==> src/rtl/sw_ctrl_pkg.sv <==
// sw_ctrl_pkg: shared state encoding and period sizing for the switch-driven read sequencer.
package sw_ctrl_pkg;
  typedef enum logic [1:0] {IDLE, RUN, DONE} state_t;
  function automatic int period_ticks(bit sim, int clk_hz, int ms_hw, int ticks_sim);
    return sim ? ticks_sim : (clk_hz / 1000) * ms_hw;
  endfunction
  function automatic int width_of(int n);
    return n > 1 ? $clog2(n) : 1;
  endfunction
endpackage

==> src/rtl/periodo_tick.sv <==
// periodo_tick: free-running period counter; tick is high on the last count of each period.
module periodo_tick import sw_ctrl_pkg::*; #(
  parameter int PERIOD_TICKS = 4
) (
  input  logic clk,
  input  logic reset,
  input  logic clear,
  input  logic enable,
  output logic tick
);
  localparam int CW = width_of(PERIOD_TICKS);
  logic [CW-1:0] cnt;
  assign tick = enable & ~clear & (cnt == CW'(PERIOD_TICKS - 1));
  always_ff @(posedge clk or posedge reset)
    if (reset) cnt <= '0;
    else if (clear) cnt <= '0;
    else if (enable) cnt <= tick ? '0 : cnt + CW'(1);
endmodule

==> src/rtl/sw_read_sequencer.sv <==
// sw_read_sequencer: SW[0] starts/aborts periodic register-read sweeps; SW[1] picks single or continuous.
module sw_read_sequencer import sw_ctrl_pkg::*; #(
  parameter bit Simulacion       = 0,
  parameter int CLK_HZ           = 10_000_000,
  parameter int PERIOD_MS_HW     = 100,
  parameter int PERIOD_TICKS_SIM = 4,
  parameter int N_REGS           = 16,
  localparam int AW              = width_of(N_REGS)
) (
  input  logic          clk,
  input  logic          reset,
  input  logic          sw0_db,
  input  logic          sw0_db_d,
  input  logic          sw1_db,
  input  logic          sw1_db_d,
  output logic          start_pulse,
  output logic          leer,
  output logic [AW-1:0] addr,
  output logic          busy,
  output logic          done
);
  localparam int PT = period_ticks(Simulacion, CLK_HZ, PERIOD_MS_HW, PERIOD_TICKS_SIM);
  state_t state;
  logic mode, tick, rise0, fall0, last, unused_sw1;
  assign rise0 = sw0_db & ~sw0_db_d;
  assign fall0 = ~sw0_db & sw0_db_d;
  // mode is latched at start, so sw1 edges are deliberately not acted on
  assign unused_sw1 = sw1_db ^ sw1_db_d;
  assign last = leer & ~mode & (addr == AW'(N_REGS - 1));
  periodo_tick #(.PERIOD_TICKS(PT)) u_periodo_tick (
    .clk    (clk),
    .reset  (reset),
    .clear  (state != RUN || fall0),
    .enable (state == RUN),
    .tick   (tick)
  );
  always_ff @(posedge clk or posedge reset)
    if (reset) begin
      state       <= IDLE;
      mode        <= 1'b0;
      addr        <= '0;
      start_pulse <= 1'b0;
      leer        <= 1'b0;
      busy        <= 1'b0;
      done        <= 1'b0;
    end else begin
      start_pulse <= 1'b0;
      leer        <= 1'b0;
      case (state)
        IDLE: if (rise0) begin
          state       <= RUN;
          start_pulse <= 1'b1;
          busy        <= 1'b1;
          addr        <= '0;
          mode        <= sw1_db;
        end
        RUN: if (fall0) begin
          state <= IDLE;
          busy  <= 1'b0;
          addr  <= '0;
        end else begin
          leer <= tick & ~last;
          if (leer) addr <= addr == AW'(N_REGS - 1) ? '0 : addr + AW'(1);
          if (last) begin
            state <= DONE;
            busy  <= 1'b0;
            done  <= 1'b1;
          end
        end
        DONE: if (fall0) begin
          state <= IDLE;
          done  <= 1'b0;
          addr  <= '0;
        end
        default: state <= IDLE;
      endcase
    end
endmodule

==> config.mk <==
export PLATFORM = asap7
export DESIGN_NAME = sw_read_sequencer
export DESIGN_NICKNAME = d
export VERILOG_FILES = /design/src/rtl/sw_ctrl_pkg.sv /design/src/rtl/periodo_tick.sv /design/src/rtl/sw_read_sequencer.sv
export SDC_FILE = /design/constraint.sdc
export NUM_CORES = 1
export LEC_CHECK = 0
export BUFFER_PORTS_ARGS = -buffer_cell BUFx2_ASAP7_75t_R
export CORE_UTILIZATION = 45
export CORNER = WC
export CTS_CLUSTER_SIZE = 12
export DETAILED_ROUTE_END_ITERATION = 6
export HOLD_SLACK_MARGIN = 5.0
export MAX_ROUTING_LAYER = M5
export PLACE_DENSITY = 0.62
export SLEW_MARGIN = 10
export SYNTH_ARGS = -nofsm -noshare
export SYNTH_HDL_FRONTEND = slang
export SYNTH_HIERARCHICAL = 1
export SYNTH_MINIMUM_KEEP_SIZE = 0
export SYNTH_SLANG_ARGS = --single-unit
==> constraint.sdc <==
# times in ps, capacitances in fF
create_clock -name clk -period 1190 [get_ports clk]
set_clock_uncertainty 10 [all_clocks]
set_input_delay 238 -clock clk [delete_from_list [all_inputs] [get_ports clk]]
set_output_delay 238 -clock clk [all_outputs]
set_load 1 [all_outputs]
==> asap7_excerpts/config.mk <==
# From asap7/config.mk (excerpt)
# The design's config.mk overrides what is set with ?=.
export DONT_USE_CELLS          = *x1p*_ASAP7* *xp*_ASAP7*
export DONT_USE_CELLS          += SDF* ICG*
export IO_PLACER_H             ?= M4
export IO_PLACER_V             ?= M5
export MIN_ROUTING_LAYER       ?= M2
export MIN_CLK_ROUTING_LAYER   ?= M4
export MAX_ROUTING_LAYER       ?= M7
==> asap7_excerpts/tech.lef <==
# From asap7/lef/asap7_tech_1x_201209.lef (excerpt)
LAYER M2
  TYPE ROUTING ;
  DIRECTION HORIZONTAL ;
  WIDTH 0.018 ;
  PITCH 0.045 0.036 ;
END M2
LAYER M3
  TYPE ROUTING ;
  DIRECTION VERTICAL ;
  PITCH 0.036 ;
  WIDTH 0.018 ;
END M3
LAYER M4
  TYPE ROUTING ;
  DIRECTION HORIZONTAL ;
  PITCH 0.048 ;
  WIDTH 0.024 ;
END M4
LAYER M5
  TYPE ROUTING ;
  DIRECTION VERTICAL ;
  PITCH 0.048 ;
  WIDTH 0.024 ;
END M5
LAYER M6
  TYPE ROUTING ;
  DIRECTION HORIZONTAL ;
  PITCH 0.064 ;
  WIDTH 0.032 ;
END M6
LAYER M7
  TYPE ROUTING ;
  DIRECTION VERTICAL ;
  PITCH 0.064 ;
  WIDTH 0.032 ;
  TYPE ROUTING ;
  DIRECTION VERTICAL ;
END M7
# From asap7/lef/asap7sc7p5t_28_R_1x_220121a.lef (excerpt)
SITE asap7sc7p5t
  CLASS CORE ;
  SIZE 0.054 BY 0.270 ;
END asap7sc7p5t
==> asap7_excerpts/setRC.tcl <==
# From asap7/setRC.tcl (excerpt)
# Resistance in kohm and capacitance in fF, per um of wire. Final timing uses extracted values instead.
set_layer_rc -layer M2 -resistance 4.62311E-02 -capacitance 1.84542E-01
set_layer_rc -layer M3 -resistance 3.63251E-02 -capacitance 1.53955E-01
set_layer_rc -layer M4 -resistance 2.03083E-02 -capacitance 1.89434E-01
set_layer_rc -layer M5 -resistance 1.93005E-02 -capacitance 1.71593E-01
set_layer_rc -layer M6 -resistance 1.18619E-02 -capacitance 1.76146E-01
set_layer_rc -layer M7 -resistance 1.25311E-02 -capacitance 1.47030E-01
set_wire_rc -signal -resistance 3.23151E-02 -capacitance 1.73323E-01
set_wire_rc -clock -resistance 5.13971E-02 -capacitance 1.44549E-01
==> asap7_excerpts/cells.lib <==
/* Parts of the Liberty data used for synthesis and timing (excerpt, values as in the source). It
   holds, for a selection of cell families, the type with the most total area after synthesis (run
   1). Some cells of the worst setup path after layout (run 1) are included. Some of that path's
   arcs have their delay table, with only the index points near the path's slews and loads. Further
   tables are examples, with their first few index points only. Units and nominal conditions, the
   same in each file, are given once. Other cells, attributes and tables are omitted. */
/* asap7/lib/NLDM/asap7sc7p5t_INVBUF_RVT_SS_nldm_220122.lib.gz */
library (asap7sc7p5t_INVBUF_RVT_SS_nldm_211120) {
  delay_model : table_lookup;
  capacitive_load_unit (1,ff);
  leakage_power_unit : "1pW";
  time_unit : "1ps";
  voltage_unit : "1V";
  nom_temperature : 100;
  nom_voltage : 0.63;
  operating_conditions (PVT_0P63V_100C) {
    process : 1;
    temperature : 100;
    voltage : 0.63;
  }
  lu_table_template (delay_template_7x7_x1) {
    variable_1 : input_net_transition;
    variable_2 : total_output_net_capacitance;
  }
  cell (BUFx2_ASAP7_75t_R) {
    area : 0.0729;
    pin (Y) {
      direction : output;
      function : "A";
      max_capacitance : 92.16;
      timing () {
        related_pin : "A";
        timing_sense : positive_unate;
        timing_type : combinational;
        cell_fall (delay_template_7x7_x1) {
          index_1 ("5, 10");
          index_2 ("1.44, 2.88");
          values ( \
            "27.6902, 32.3373", \
            "29.3422, 33.9744" \
          );
        }
      }
    }
    pin (A) {
      direction : input;
      capacitance : 0.5065;
      rise_capacitance : 0.5065;
      fall_capacitance : 0.506375;
    }
  }
  cell (INVx1_ASAP7_75t_R) {
    area : 0.04374;
    pin (Y) {
      direction : output;
      function : "!A";
      max_capacitance : 46.08;
      timing () {
        related_pin : "A";
        timing_sense : negative_unate;
        timing_type : combinational;
        cell_fall (delay_template_7x7_x1) {
          index_1 ("40, 80");
          index_2 ("2.88, 5.76");
          values ( \
            "31.9242, 45.8725", \
            "44.0278, 61.344" \
          );
        }
      }
    }
    pin (A) {
      direction : input;
      capacitance : 0.578766;
      rise_capacitance : 0.578766;
      fall_capacitance : 0.578112;
    }
  }
}
/* asap7/lib/NLDM/asap7sc7p5t_OA_RVT_SS_nldm_211120.lib.gz */
library (asap7sc7p5t_OA_RVT_SS_nldm_211120) {
  lu_table_template (delay_template_7x7_x1) {
    variable_1 : input_net_transition;
    variable_2 : total_output_net_capacitance;
  }
  cell (OA211x2_ASAP7_75t_R) {
    area : 0.11664;
    pin (Y) {
      direction : output;
      function : "(A1 * B * C) + (A2 * B * C)";
      max_capacitance : 92.16;
      timing () {
        related_pin : "A2";
        timing_sense : positive_unate;
        timing_type : combinational;
        cell_rise (delay_template_7x7_x1) {
          index_1 ("40, 80");
          index_2 ("5.76, 11.52");
          values ( \
            "65.1626, 84.6515", \
            "75.8598, 95.3524" \
          );
        }
      }
    }
    pin (A1) {
      direction : input;
      capacitance : 0.452518;
      rise_capacitance : 0.450054;
      fall_capacitance : 0.452518;
    }
    pin (A2) {
      direction : input;
      capacitance : 0.481403;
      rise_capacitance : 0.481403;
      fall_capacitance : 0.480953;
    }
    pin (B) {
      direction : input;
      capacitance : 0.364942;
      rise_capacitance : 0.364942;
      fall_capacitance : 0.359935;
    }
    pin (C) {
      direction : input;
      capacitance : 0.375156;
      rise_capacitance : 0.375156;
      fall_capacitance : 0.368269;
    }
  }
  cell (OAI21x1_ASAP7_75t_R) {
    area : 0.11664;
    leakage_power () {
      value : 1909.21;
    }
    pin (Y) {
      direction : output;
      function : "(!A1 * !A2) + (!B)";
      max_capacitance : 46.08;
    }
    pin (A1) {
      direction : input;
      capacitance : 1.02824;
      rise_capacitance : 1.02824;
      fall_capacitance : 1.01848;
    }
    pin (A2) {
      direction : input;
      capacitance : 0.874367;
      rise_capacitance : 0.874367;
      fall_capacitance : 0.872499;
    }
    pin (B) {
      direction : input;
      capacitance : 1.16756;
      rise_capacitance : 1.16664;
      fall_capacitance : 1.16756;
    }
  }
}
/* asap7/lib/NLDM/asap7sc7p5t_SEQ_RVT_SS_nldm_220123.lib */
library (asap7sc7p5t_SEQ_RVT_SS_nldm_220123) {
  power_lut_template (passive_power_template_7x1) {
    variable_1 : input_transition_time;
  }
  cell (DFFASRHQNx1_ASAP7_75t_R) {
    area : 0.37908;
    leakage_power () {
      value : 4004.39;
    }
    pin (QN) {
      direction : output;
      function : "IQN";
      max_capacitance : 46.08;
    }
    pin (CLK) {
      direction : input;
      capacitance : 0.433982;
      rise_capacitance : 0.433982;
      fall_capacitance : 0.433396;
      internal_power () {
        when : "(!D * !RESETN * !SETN * !QN)";
        rise_power (passive_power_template_7x1) {
          index_1 ("5, 10");
          values ( \
            "0.212268, 0.210696" \
          );
        }
      }
    }
    pin (D) {
      direction : input;
      capacitance : 0.527811;
      rise_capacitance : 0.527811;
      fall_capacitance : 0.521693;
    }
    pin (RESETN) {
      direction : input;
      capacitance : 0.704025;
      rise_capacitance : 0.704025;
      fall_capacitance : 0.701066;
    }
    pin (SETN) {
      direction : input;
      capacitance : 1.02641;
      rise_capacitance : 1.02641;
      fall_capacitance : 1.0259;
    }
    ff (IQN,IQNN) {
      clear : "!SETN";
      clocked_on : "CLK";
      next_state : "!D";
      preset : "!RESETN";
    }
  }
}
/* asap7/lib/NLDM/asap7sc7p5t_SIMPLE_RVT_SS_nldm_211120.lib.gz */
library (asap7sc7p5t_SIMPLE_RVT_SS_nldm_211120) {
  lu_table_template (delay_template_7x7_x1) {
    variable_1 : input_net_transition;
    variable_2 : total_output_net_capacitance;
  }
  cell (AND2x2_ASAP7_75t_R) {
    area : 0.08748;
    pin (Y) {
      direction : output;
      function : "(A * B)";
      max_capacitance : 92.16;
      timing () {
        related_pin : "A";
        timing_sense : positive_unate;
        timing_type : combinational;
        cell_fall (delay_template_7x7_x1) {
          index_1 ("40, 80, 160");
          index_2 ("1.44, 2.88");
          values ( \
            "42.3114, 47.0452", \
            "54.4402, 59.4088", \
            "70.7507, 76.2048" \
          );
        }
      }
    }
    pin (A) {
      direction : input;
      capacitance : 0.447496;
      rise_capacitance : 0.447496;
      fall_capacitance : 0.437154;
    }
    pin (B) {
      direction : input;
      capacitance : 0.490388;
      rise_capacitance : 0.489888;
      fall_capacitance : 0.490388;
    }
  }
  cell (AND3x1_ASAP7_75t_R) {
    area : 0.08748;
    leakage_power () {
      value : 1507.8;
    }
    pin (Y) {
      direction : output;
      function : "(A * B * C)";
      max_capacitance : 46.08;
    }
    pin (A) {
      direction : input;
      capacitance : 0.548668;
      rise_capacitance : 0.547046;
      fall_capacitance : 0.548668;
    }
    pin (B) {
      direction : input;
      capacitance : 0.511133;
      rise_capacitance : 0.511133;
      fall_capacitance : 0.501984;
    }
    pin (C) {
      direction : input;
      capacitance : 0.510343;
      rise_capacitance : 0.510343;
      fall_capacitance : 0.499426;
    }
  }
}
# Cells and area after synthesis (run 1), for the excerpt's cell types
[synth_cells_by_type]
columns = ["cell", "count", "area_um2"]
rows = [
  ["DFFASRHQNx1", 31, 11.751],
  ["AND3x1", 13, 1.137],
  ["OAI21x1", 9, 1.050],
  ["INVx1", 23, 1.006],
  ["AND2x2", 8, 0.700],
  ["OA211x2", 3, 0.350],
  ["BUFx2", 4, 0.292],
  ["other types (25)", 76, 8.252],
  ["total", 167, 24.538],
]

# Worst setup path after layout (run 1), arc by arc
# Extracted parasitics: loads include the wires, and delays are computed at the effective capacitance, not at the whole load.
[layout_path_start]
path_kind = "input -> register"
port_arrival_ps = 238.0
[layout_path_arcs]
columns = ["cell", "arc", "edges", "input_wire_delay_ps", "in_slew_ps", "load_cap_fF", "arc_delay_ps"]
rows = [
  ["BUFx2", "A -> Y", "fall -> fall", 0.0, 0.1, 2.12, 28.2],
  ["INVx1", "A -> Y", "fall -> rise", 0.3, 18.6, 3.15, 30.5],
  ["OA211x2", "A2 -> Y", "rise -> rise", 0.1, 50.4, 6.18, 69.0],
  ["INVx1", "A -> Y", "rise -> fall", 0.7, 57.1, 4.65, 46.3],
  ["INVx1", "A -> Y", "fall -> rise", 0.4, 59.4, 10.24, 90.4],
  ["AND4x1", "D -> Y", "rise -> rise", 2.1, 159.4, 0.63, 62.7],
  ["AND4x1", "A -> Y", "rise -> rise", 0.1, 23.6, 2.51, 58.1],
  ["NOR2x1", "B -> Y", "rise -> fall", 0.4, 48.3, 5.02, 47.2],
  ["AND2x2", "A -> Y", "fall -> fall", 0.8, 70.1, 0.63, 48.7],
]
[layout_path_end]
arrival_time_ps = 723.8
required_ps = 1249.7
slack_ps = 525.9

==> flow_results.org, run 1 <==
** Run status
- Run status :: finished clean

** Layout
- At the end of the flow the core is filled with cells to 53.9%.
- Area of combinational cells with multiple inputs :: 11.3 µm²
- Cells with a size suffix above 1 make up 26.3% of the layout.
- In the layout the commonest cells are DFFASRHQNx1 (31), TIEHIx1 (31), INVx1 (23).
- The finished layout holds 267 standard cells, fillers aside.
- Layout area overhead :: 17.7%
- After filler insertion, the fill cell instance count of the layout stands at 306.
- Final instance area :: 28.9 µm²
- Reg area :: 11.8 µm²
- Antenna diodes :: 0
- Total Nets Final :: 218

** Global routing
- Gr usage total :: 7.62%
- Vias in the first global route :: 1467
- Global routing used 11.3% of the available M3 tracks.
- Total congestion overflow after global routing :: 0
- Global routing consumed, on the M4 layer, 2.19% of the routing resources.
- Global-route wire length before repair :: 656 µm
- Entering global routing, the biggest net connects 21 pins.
- GRT M2 Usage :: 13.6%
- After global routing, the most crowded layer is M2.

** Yosys
- Mapped cell area :: 24.5 µm²
- The most used flip-flop cell after synthesis is DFFASRHQNx1.
- Seq cells post-synth :: 31
- Async set-reset flop share out of synthesis :: 100%
- The share of the Yosys chip area taken by registers is 47.9%.
- Distinct cell type count of the synthesized netlist :: 32
- Yosys printed 33 warnings.
- The cell count after synthesis came out at 167.
- In this run the mean area of a mapped cell was 0.147 µm².

** STA
- The worst path needs 664 ps of the cycle, external delays included.
- Setup repair after global routing missed its margin :: no
- Worst rel slew slack :: 50.2%
- Once routing completed, OpenROAD measured the worst setup slack at 526 ps.
- Final count of negative-setup-slack endpoints :: 0
- The number of hold-slack violations in the final timing report is 0.
- The total count of max-transition violations in the final report came to 0.
- On the final layout, the worst hold slack is 73.5 ps.
- Accumulated negative setup slack :: 0 ps
- Crit share post-route :: 55.8%
- At the pin with the least slew margin, the transition time is 159 ps.
- Maximum operating frequency :: 1.51 GHz

** Drt
- After detailed routing, the number of vias per cell comes to 6.18.
- Via count :: 1651
- Initial DRC Count :: 12
- Total wire length after detailed routing :: 399 µm
- Number of antenna-violating nets in the routed design :: 0
- DRC violation count after routing :: 0
- Pre-Repair DR Iteration Count :: 4
- Average wire per standard cell :: 1.49 µm

** Clock tree
- Clock Tree Buf Depth :: 2
- Clock Latency Late Sink :: 75 ps
- # hold bufs at CTS :: 0
- Clock tree from TritonCTS :: built
- Post-CTS repair timing setup buffer count :: 0
- The clock drives 31 sinks.
- Clock-pin transition on the worst setup and hold timing paths :: 47 ps
- CTS H-tree depth :: 2
- The root buffer cell chosen for the clock tree is BUFx2.
- Buffers inserted during clock tree synthesis total 5.
- In this run, post-CTS repair resized a total of 0 instances.

** Min path
- Counting instances, the worst hold path has a depth of 1.
- The worst hold path terminates at done$_DFFE_PP0P_.
- Class of the tightest hold or removal check :: flip-flop to flip-flop
- In this run the most critical hold path is launched from done$_DFFE_PP0P_.

** Critical path
- The worst setup path is captured at a flip-flop.
- STA classifies the critical path startpoint as a primary input.
- In this run the critical register-to-register path is captured at u_periodo_tick/cnt[16]$_DFFE_PP0P_.
- In this run the register-to-register setup slack is 588 ps.
- In this design, the critical path's most frequently occurring cell is INVx1.
- Peak per-stage delay on the critical path :: 90 ps
- The critical path goes through BUFx2 > INVx1 > OA211x2 > INVx1 > INVx1 > AND4x1 > AND4x1 > NOR2x1 > AND2x2.
- For the worst setup path, the data arrival time is 724 ps.
- Crit-path max FO :: 13
- Standard cell with the maximum stage delay on the critical path :: INVx1
- Category of the most critical setup path :: primary input to flip-flop
- The cell family contributing the most delay on the critical path is simple AND/OR/NAND/NOR gates.
- In this run the critical register-to-register path is launched from state[0]$_DFFE_PP0P_.
- For the worst setup path, the data required time is 1250 ps.
- The worst register-to-register path has a depth of 8.
- Together, buffers and inverters on the worst path number 4.

** Floorplan
- DIE WIDTH :: 9.38 µm
- The core region is 53.5 µm².
- Die span in y :: 9.38 µm
- Starting Density :: 45.8%
- 14 I/O pins were placed.
- Standard-cell row count :: 27
- Die Footprint :: 88.1 µm²

** Placed design
- Count of placed standard cells including taps :: 257
- OpenSTA, run right after detailed placement, puts the worst setup slack at 447 ps.
- Total half-perimeter wirelength after legalization and detailed placement :: 300 µm
- Quantity of I/O buffers inserted on ports :: 12
- The congestion estimate from routability-driven global placement came to 0.585.
- Placed inst area :: 27.9 µm²

** Power and ir drop
- Total power draw :: 0.0389 mW
- Pwr/cell area :: 1350 mW/mm²
- VDD IR max :: 0.000370 V
- For this design the static power due to leakage is 286 nW.

** Flow run
- The tool flagged a number of max-cap violations equal to 0.
==> kinds of logic (layout without fill, tap and decap cells) <==
family          Yosys count  after routing  synth area share [%]
xor+xnor                  8              8                  5.35
simple gates             71             71                  28.0
other cells               2             31                 0.357
compound gates           27             27                  12.7
flops                    31             31                  47.9
buf+inv                  28             45                  5.64
==> metal layers <==
layer / up-vias / wire (µm) / part of all wire (%)
M1: 626 / - / -
M2: 919 / 159 / 40
M3: 92 / 197 / 49
M4: 14 / 33 / 8.3
M5: 0 / 9 / 2.3
M6: 0 / 0 / 0
M7: - / 0 / 0
==> final cells by class <==
cell class / instances / share of cell area (%)
Clock buffer: 8 / 2.47
Inverter: 23 / 3.48
Multi-Input combinational cell: 106 / 39.2
Sequential cell: 31 / 40.7
Tap cell: 54 / 5.45
Tie cell: 31 / 4.69
Timing Repair Buffer: 14 / 4.04
==> synth_stat cells (3+ instances only) <==
cell type    count  area, µm²
AND2x2           8      0.700
AND3x1          13       1.14
AND4x1           3      0.306
AO21x1           3      0.262
AO221x1          3      0.437
BUFx2            4      0.292
DFFASRHQNx1     31       11.8
INVx1           23       1.01
NAND2x1          5      0.437
NOR2x1           9      0.787
OA211x2          3      0.350
OA21x2           6      0.612
OAI21x1          9       1.05
OR2x2            3      0.262
OR3x1           10      0.875
OR4x1            6      0.612
XOR2x2           5      0.802
==> sequential cells by signal, summed over array words and instances (netlist names) <==
name / flops
u_periodo_tick/cnt: 20
addr: 4
state: 2
busy: 1
done: 1
leer: 1
mode: 1
start_pulse: 1
==> worst max-delay path by stage <==
stage	startpoint	end	slack [ps]	depth (start not counted)
2_1_floorplan	sw0_db_d	u_periodo_tick/cnt[15]$_DFFE_PP0P_	505	9
3_3_place_gp	sw0_db_d	u_periodo_tick/cnt[16]$_DFFE_PP0P_	445	9
3_5_place_dp	sw0_db_d	u_periodo_tick/cnt[17]$_DFFE_PP0P_	447	9
4_1_cts	sw0_db_d	u_periodo_tick/cnt[16]$_DFFE_PP0P_	528	9
5_1_grt	sw0_db_d	u_periodo_tick/cnt[17]$_DFFE_PP0P_	514	9
6_report	sw0_db_d	u_periodo_tick/cnt[16]$_DFFE_PP0P_	526	9
==> report_power, final <==
part | leakage (nW) | internal, mW | total (mW) | switching, mW
Sequential | 58.1 | 0.0153 | 0.0159 | 0.000559
Combinational | 217 | 0.00261 | 0.00782 | 0.00499
Clock | 10.8 | 0.00735 | 0.0152 | 0.00786
No activity file was read; power rests on OpenSTA's default activity.
==> run 2, diff against run 1 <==
==> constraint.sdc (replaced) <==
# times in ps, capacitances in fF
create_clock -name clk -period 680 [get_ports clk]
set_clock_uncertainty 10 [all_clocks]
set_input_delay 136 -clock clk [delete_from_list [all_inputs] [get_ports clk]]
set_output_delay 136 -clock clk [all_outputs]
set_load 1 [all_outputs]
==> flow_results.org, run 2 (synthesized netlist as in run 1, its figures left out) <==
** Run status
- The run finished with clean final reports.

** Clock tree
- The later-pin clock latency in the skew report is 74 ps (about the same).
- The buffer count from post-CTS setup fixing came to 0 (unchanged).
- CTS H-tree depth :: 2 (unchanged)
- Clock tree from TritonCTS :: built
- The clock transition time at the flip-flop clock pins of the worst setup and hold paths came to 45 ps (-3 ps).
- Clock Tree Buf Depth :: 2 (unchanged)
- The total of cells resized after clock tree synthesis was 0 (unchanged).
- The root buffer cell chosen for the clock tree is BUFx2.
- The sink count of the clock tree was 31 (unchanged).
- CTS Buf Count :: 5 (unchanged)
- # hold bufs at CTS :: 0 (unchanged)

** Critical path
- Critical path destination :: u_periodo_tick/cnt[15]$_DFFE_PP0P_
- The signal on the critical path passes through INVx1 > OA211x2 > INVx1 > NOR2x1 > OR3x2 > OR4x1 > OAI21x1 > AND3x2.
- Kind of start point of the critical path :: flip-flop
- Cell depth of the worst setup path :: 8 (-1)
- Category of the most critical setup path :: flip-flop to flip-flop
- Standard cell with the maximum stage delay on the critical path :: DFFASRHQNx1
- CP Data Required Time :: 716 ps (-534 ps)
- Setup slack of the worst register-to-register path :: 124 ps (-464 ps)
- Tracing the worst setup path back leads to its startpoint at state[0]$_DFFE_PP0P_.
- The startpoint identified for the worst register-to-register timing path is state[0]$_DFFE_PP0P_.
- Crit-path max FO :: 9 (-4)
- The critical path arrival was 591 ps (-132 ps).
- Number of buffer and inverter instances along the worst setup path :: 2 (-2)
- Broken down by cell family, the worst path's largest delay share belongs to simple AND/OR/NAND/NOR gates.
- The worst setup path is captured at a flip-flop.
- The worst reg-to-reg path cell count was 8 (unchanged).
- In this run the critical register-to-register path is captured at u_periodo_tick/cnt[15]$_DFFE_PP0P_.
- The largest stage delay on the critical path is 110 ps (+20 ps).
- The cell that appears most often on the critical path is INVx1.

** Drt
- Pre-Repair DR Iteration Count :: 3 (-1)
- Vias per cell :: 6.13 (-0.92%)
- Number of antenna-violating nets in the routed design :: 0 (unchanged)
- The average routed wire per standard cell is 1.50 µm (+0.50%).
- The detailed-routing wirelength on M2 came to 165 µm (+3.8%).
- The final routed wirelength across all metal layers is 404 µm (+1.3%).
- Routed length on M4 :: 24 µm (-27%)
- M3 Routed Length :: 202 µm (+2.5%)
- The final routed DRC violation total is 0 (unchanged).
- Via count :: 1648 (-0.18%)
- Initial DRC Count :: 15 (+3)

** Layout
- Final instance area :: 29.1 µm² (+0.76%)
- Total Nets Final :: 220 (+0.92%)
- The final-layout fill cell count came to 283 (-7.5%).
- The largest registers in the layout are u_periodo_tick/cnt (20), addr (4), state (2).
- Register name with the most flops :: u_periodo_tick/cnt
- The total area of sequential cells is 11.8 µm² (unchanged).
- Area of combinational cells with multiple inputs :: 11.3 µm² (unchanged)
- The post-layout instance count excluding filler cells is 269 (+0.75%).
- The core utilization of the finished layout is 54.4% (+0.41 points).
- Most frequent cells in the layout :: DFFASRHQNx1 (31), TIEHIx1 (31), INVx1 (23)
- Max FFs per register :: 20 (unchanged)
- Share of post-route cells with drive strength above 1 :: 27.0% (+0.69 points)
- Compared with the post-synthesis result, the final layout area differs by 18.6%.
- The number of antenna repair diodes is 0 (unchanged).

** Global routing
- The number of global-route vias before repair was 1548 (+5.5%).
- The largest net degree at the start of global routing came to 21 (unchanged).
- The M3 usage came to 12.2% (+0.93 points).
- The global routing stage identified its most utilized layer as M2.
- The final global-route overflow total was 0 (unchanged).
- The M4 demand-to-capacity share in global routing came to 1.77% (-0.42 points).
- Global-route wire length before repair :: 679 µm (+3.5%)
- The global-route usage over all layers came to 7.73% (+0.11 points).
- GRT M2 Usage :: 13.2% (-0.34 points)

** Floorplan
- The chip width is 9.38 µm (unchanged).
- IO Pins :: 14 (unchanged)
- The total core area was 53.5 µm² (unchanged).
- Starting Density :: 45.8% (unchanged)
- Standard-cell row count :: 27 (unchanged)
- The area enclosed by the die boundary is 88.1 µm² (unchanged).
- Die span in y :: 9.38 µm (unchanged)

** Placed design
- Post-placement setup slack :: 91.4 ps (-355 ps)
- Count of placed standard cells including taps :: 259 (+0.78%)
- Total half-perimeter wirelength after legalization and detailed placement :: 301 µm (+0.27%)
- Quantity of I/O buffers inserted on ports :: 12 (unchanged)
- The final weighted congestion in routability-driven placement was 0.577 (-1.3%).
- The total placed instance area is 28.0 µm² (+0.52%).

** Power and ir drop
- VDD IR max :: 0.000728 V (+97%)
- The leakage power came to 290 nW (+1.3%).
- The total chip power came to 0.0698 mW (+79%).
- Pwr/cell area :: 2400 mW/mm² (+78%)

** STA
- The final critical path takes up 81.7% of the cycle.
- Worst slew pin tran :: 152 ps (-7.81 ps)
- Final count of negative-setup-slack endpoints :: 0 (unchanged)
- WHS :: 61.0 ps (-12.5 ps)
- Based on the critical path, the design can be clocked at up to 1.80 GHz.
- The number of hold-slack violations in the final timing report is 0 (unchanged).
- Setup repair after global routing missed its margin :: no
- The final setup slack of the worst path came to 124 ps (-401 ps).
- Accumulated negative setup slack :: 0 ps (unchanged)
- Post-layout minimum cycle time :: 556 ps
- Max-slew violation count :: 0 (unchanged)
- The headroom to the max-slew limit came to 52.6% (+2.4 points).

** Flow run
- The number of max-cap violations came to 0 (unchanged).

** Min path
- The worst hold path belongs to the class primary input to async pin.
-- run 2: changes by cell type in the layout (fill, tap and decap cells not counted) --
cell    before  now
BUFx2       19   20
BUFx8        0    2
BUFx10       1    0
-- run 2: how the worst min path moves through the flow --
stage	endpoint	slack, ps	cells after the start
after floorplan	done$_DFFE_PP0P_	71	1
after global placement	done$_DFFE_PP0P_	75	1
after detailed placement	done$_DFFE_PP0P_	77	1
after CTS	done$_DFFE_PP0P_	76	1
after global routing	u_periodo_tick/cnt[14]$_DFFE_PP0P_	54	2
final	u_periodo_tick/cnt[14]$_DFFE_PP0P_	61	2
-- run 2: cell type report --
| type | instances | area share [%] |
|---|---|---|
| Inverter | 23 | 3.46 |
| Tie cell | 31 | 4.66 |
| Tap cell | 54 | 5.41 |
| Clock buffer | 8 | 2.71 |
| Timing Repair Buffer | 16 | 4.51 |
| Sequential cell | 31 | 40.4 |
| Multi-Input combinational cell | 106 | 38.9 |
-- run 2: layer usage --
metal	vias to the layer above	part of all wire [%]
M5	0	3.0
M3	80	50
M2	925	41
M6	0	0
M4	14	5.9
M7	-	0
M1	629	-
-- run 2: where the power goes --
group	switching, mW	internal (mW)	total [mW]
clock	0.0135	0.0147	0.0281
sequential	0.000965	0.0268	0.0278
combinational	0.00867	0.00494	0.0138
total	0.0231	0.0464	0.0698
==> run 3, diff against run 2 <==
--- a/config.mk
+++ b/config.mk
@@ -5,6 +5,7 @@
 export SDC_FILE = /design/constraint.sdc
 export NUM_CORES = 1
 export LEC_CHECK = 0
+export ABC_AREA = 1
 export BUFFER_PORTS_ARGS = -buffer_cell BUFx2_ASAP7_75t_R
 export CORE_UTILIZATION = 45
 export CORNER = WC
==> constraint.sdc (replaced) <==
# times in ps, capacitances in fF
create_clock -name clk -period 520 [get_ports clk]
set_clock_uncertainty 10 [all_clocks]
set_input_delay 104 -clock clk [delete_from_list [all_inputs] [get_ports clk]]
set_output_delay 104 -clock clk [all_outputs]
set_load 1 [all_outputs]
==> flow_results.org, run 3 <==
** Yosys
- The area share of fa/ha/maj cells after synthesis came to 0% (unchanged).
- Most repeated cell in the gate-level netlist after synthesis :: NOR2x1
- Area fraction in compound gates after synthesis :: 14.9% (+2.2 points)
- The simple-gate area share of the yosys netlist came to 37.6% (+9.6 points).
- The post-synthesis async set-or-reset flop share came to 100% (unchanged).
- Mapped cell area :: 31.9 µm² (+30%)
- The average cell area after synthesis came to 0.134 µm² (-9.1%).
- The gate count of the mapped netlist came to 239 (+43%).
- Summed over all instances, the cell type with the most area after synthesis is DFFASRHQNx1.
- Distinct cell type count of the synthesized netlist :: 31 (-3.1%)
- Combinational family with the most area after synthesis :: simple AND/OR/NAND/NOR gates
- The sequential area share after synthesis is 36.8% (-11 points).
- Commonest register cell after synthesis :: DFFASRHQNx1
- Area fraction of the dominant cell type after synthesis :: 36.8% (-11 points)
- The flop and latch count out of synthesis came to 31 (unchanged).
- Yosys attributes the largest share of cell area to DFFASRHQNx1 (37%), NOR2x1 (11%), NAND2x1 (8.2%).
- List of most frequent post-synthesis cells :: NOR2x1 (41), DFFASRHQNx1 (31), NAND2x1 (30)
- XOR/XNOR share of the synthesized area :: 3.02% (-2.3 points)
- Warning count from the yosys run :: 33 (unchanged)

** Layout
- Share of post-route cells with drive strength above 1 :: 23.3% (-3.7 points)
- Antenna diodes :: 0 (unchanged)
- From synthesis to final layout, the design area changed by 15.0%.
- Leaving out fill and tap cells, the most frequent cell in the layout is NOR2x1.
- Total Nets Final :: 297 (+35%)
- The number of flip-flops under the largest register name came to 20 (unchanged).
- Most frequent cells in the layout :: NOR2x1 (41), DFFASRHQNx1 (31), TIEHIx1 (31)
- u_periodo_tick/cnt holds more flip-flops than any other register.
- The largest registers in the layout are u_periodo_tick/cnt (20), addr (4), state (2).

** Power and ir drop
- The leakage power came to 339 nW (+17%).
- The total chip power was 0.112 mW (+60%).
- Pwr/cell area :: 3050 mW/mm² (+27%)
- The maximum VDD drop was 0.00105 V (+44%).

** Critical path
- Crit-path max FO :: 9 (unchanged)
- Category of the most critical setup path :: flip-flop to flip-flop
- The critical path arrival was 497 ps (-95 ps).
- Critical path, cell by cell :: INVx3 > NOR2x2 > AND2x4 > INVx4 > NOR2x2 > INVx3 > AND3x4 > NAND2x2 > NOR2x1 > NOR2x1 > NOR2x2
- Standard cell with the maximum stage delay on the critical path :: DFFASRHQNx1
- Kind of start point of the critical path :: flip-flop
- Nature of the critical path endpoint :: flip-flop
- The largest stage delay on the critical path is 111 ps (about the same).
- The required time of the critical path was 557 ps (-159 ps).
- Most used cell, CP :: NOR2x2

** STA
- The total count of max-transition violations in the final report came to 0 (unchanged).
- Post-layout minimum cycle time :: 460 ps (-95.8 ps)
- Final hold violation count :: 0 (unchanged)
- The setup TNS was 0 ps (unchanged).
- Worst slew pin tran :: 152 ps (+0.589 ps)
- The part of the cycle the worst path needs was 88.4% (+6.7 points).
- Setup repair after global routing left no endpoint under its margin.
- Final count of negative-setup-slack endpoints :: 0 (unchanged)
- Worst rel slew slack :: 52.5% (-0.18 points)
- The achievable clock frequency is 2.18 GHz (+21%).

** Clock tree
- Clock Tree Buf Depth :: 2 (unchanged)
- The number of clock buffers inserted by TritonCTS is 5 (unchanged).
- Post-CTS repair timing setup buffer count :: 0 (unchanged)
- TritonCTS built the clock tree.
- Clock-pin transition on the worst setup and hold timing paths :: 44 ps (about the same)
- The sink count of the clock tree was 31 (unchanged).
- Number of gates given a new drive strength after cts :: 0 (unchanged)
- CTS H-tree depth :: 2 (unchanged)
- Clock root buffer :: BUFx2
- Clock Latency Late Sink :: 73 ps (about the same)
- # hold bufs at CTS :: 0 (unchanged)

** Global routing
- The global-route usage over all layers is 8.02% (+0.28 points).
- The global-route wire length before repair was 869 µm (+28%).
- The largest net degree at the start of global routing came to 13 (-38%).
- The final global-route overflow total came to 0 (unchanged).
- The number of global-route vias before repair was 1900 (+23%).

** Drt
- Total wire length after detailed routing :: 517 µm (+28%)
- The number of vias in the routed layout was 2053 (+25%).
- Average wire per standard cell :: 1.47 µm (-2.2%)
- The final routed DRC violation total came to 0 (unchanged).
- The number of detailed-routing iterations run before antenna repair is 2 (-1).
- The mean number of vias per cell was 5.83 (-4.8%).
- The DRC violation total after the first TritonRoute iteration is 31 (+16).
- The post-route antenna net violation count was 0 (unchanged).

** Floorplan
- Standard-cell row count :: 30 (+11%)
- Die Footprint :: 109 µm² (+23%)
- Die span in y :: 10.4 µm (+11%)
- DIE WIDTH :: 10.4 µm (+11%)
- Core area :: 67.8 µm² (+27%)
- The top-level port count is 14 (unchanged).
- Starting Density :: 47.1% (+1.2 points)

** Min path
- The min-delay analysis places its worst path in the category primary input to async pin.

** Flow run
- The number of max-cap violations is 0 (unchanged).

** Run status
- The flow ran to the end, and the final reports show no timing, DRC or antenna violations.

** Placed design
- Quantity of I/O buffers inserted on ports :: 12 (unchanged)
- The final weighted congestion in routability-driven placement is 0.568 (-1.6%).
- The detailed placement HPWL was 424 µm (+41%).
[run 3: changes by cell type in the layout (fill, tap and decap cells not counted), moves of 8 or more]
cell,delta
NAND2x1,+25
NAND3x1,+10
NOR2x1,+32
OAI21x1,+13
OR3x1,-8
[run 3: layout make-up]
| type | instances | area [µm²] |
|---|---|---|
| repair buffers | 19 | 1.39 |
| inverters | 39 | 2.01 |
| clock buffers | 8 | 0.714 |
| well taps | 60 | 1.75 |
| flip-flops and latches | 31 | 11.8 |
| tie cells | 31 | 1.36 |
| multi-input cells | 164 | 17.7 |
| fillers | 412 | 31.1 |
[run 3: kinds of logic (layout without fill, tap and decap cells)]
group,count (synthesis),in the layout
DFF,31,31
AOI/OAI and AO/OA,42,42
other,2,31
and+or+nand+nor,116,116
xor gates and xnor gates,6,6
buffers and inverters,42,66
[run 3: stage by stage]
| step | util, % | area [µm²] | instances | worst slack, ps | hold slack [ps] |
|---|---|---|---|---|---|
| floorplan | - | 33.2 | 268 | 2.00 | 69.5 |
| global placement | 53.1 | 36.0 | 344 | 36.8 | 72.7 |
| detailed placement | 53.1 | 36.0 | 344 | 35.6 | 74.3 |
| CTS | 54.1 | 36.7 | 352 | 60.2 | 41.6 |
| global route | 54.1 | 36.7 | 352 | 44.2 | 43.2 |
| finish | 54.1 | 36.7 | 352 | 60.3 | 41.8 |
[run 3: worst max-delay path: cells and delay by family, from the launching register on]
| family | cells | cell delay (ps) |
|---|---|---|
| flops | 1 | 111 |
| buf+inv | 3 | 66 |
| simple gates | 8 | 243 |
[run 3: path summary, 6_finish.rpt]
check / from / end / slack (ps) / depth (start not counted)
max: state[1]$_DFFE_PP0P_ / u_periodo_tick/cnt[13]$_DFFE_PP0P_ / 60 / 11
max reg2reg: state[1]$_DFFE_PP0P_ / u_periodo_tick/cnt[13]$_DFFE_PP0P_ / 60 / 11
min in group clk: sw1_db / mode$_DFFE_PP0P_ / 64 / 3
min reg2reg: busy$_DFFE_PP0P_ / busy$_DFFE_PP0P_ / 73 / 1
max in group asynchronous: reset / u_periodo_tick/cnt[8]$_DFFE_PP0P_ / 336 / 3
min: reset / u_periodo_tick/cnt[4]$_DFFE_PP0P_ / 42 / 2
[run 3: metal layers]
metal  up-vias  global-route usage [%]  routed length (µm)
M7           -                       -                   0
M5           0                    1.46                  10
M1         817                       -                   -
M4          12                    1.66                  29
M6           0                       -                   0
M2        1147                    15.8                 239
M3          77                    11.2                 237
[run 3: power by group]
group	total, mW	switching [mW]	internal, mW
registers	0.0423	0.00425	0.0380
clock network	0.0345	0.0177	0.0168
logic	0.0351	0.0220	0.0128
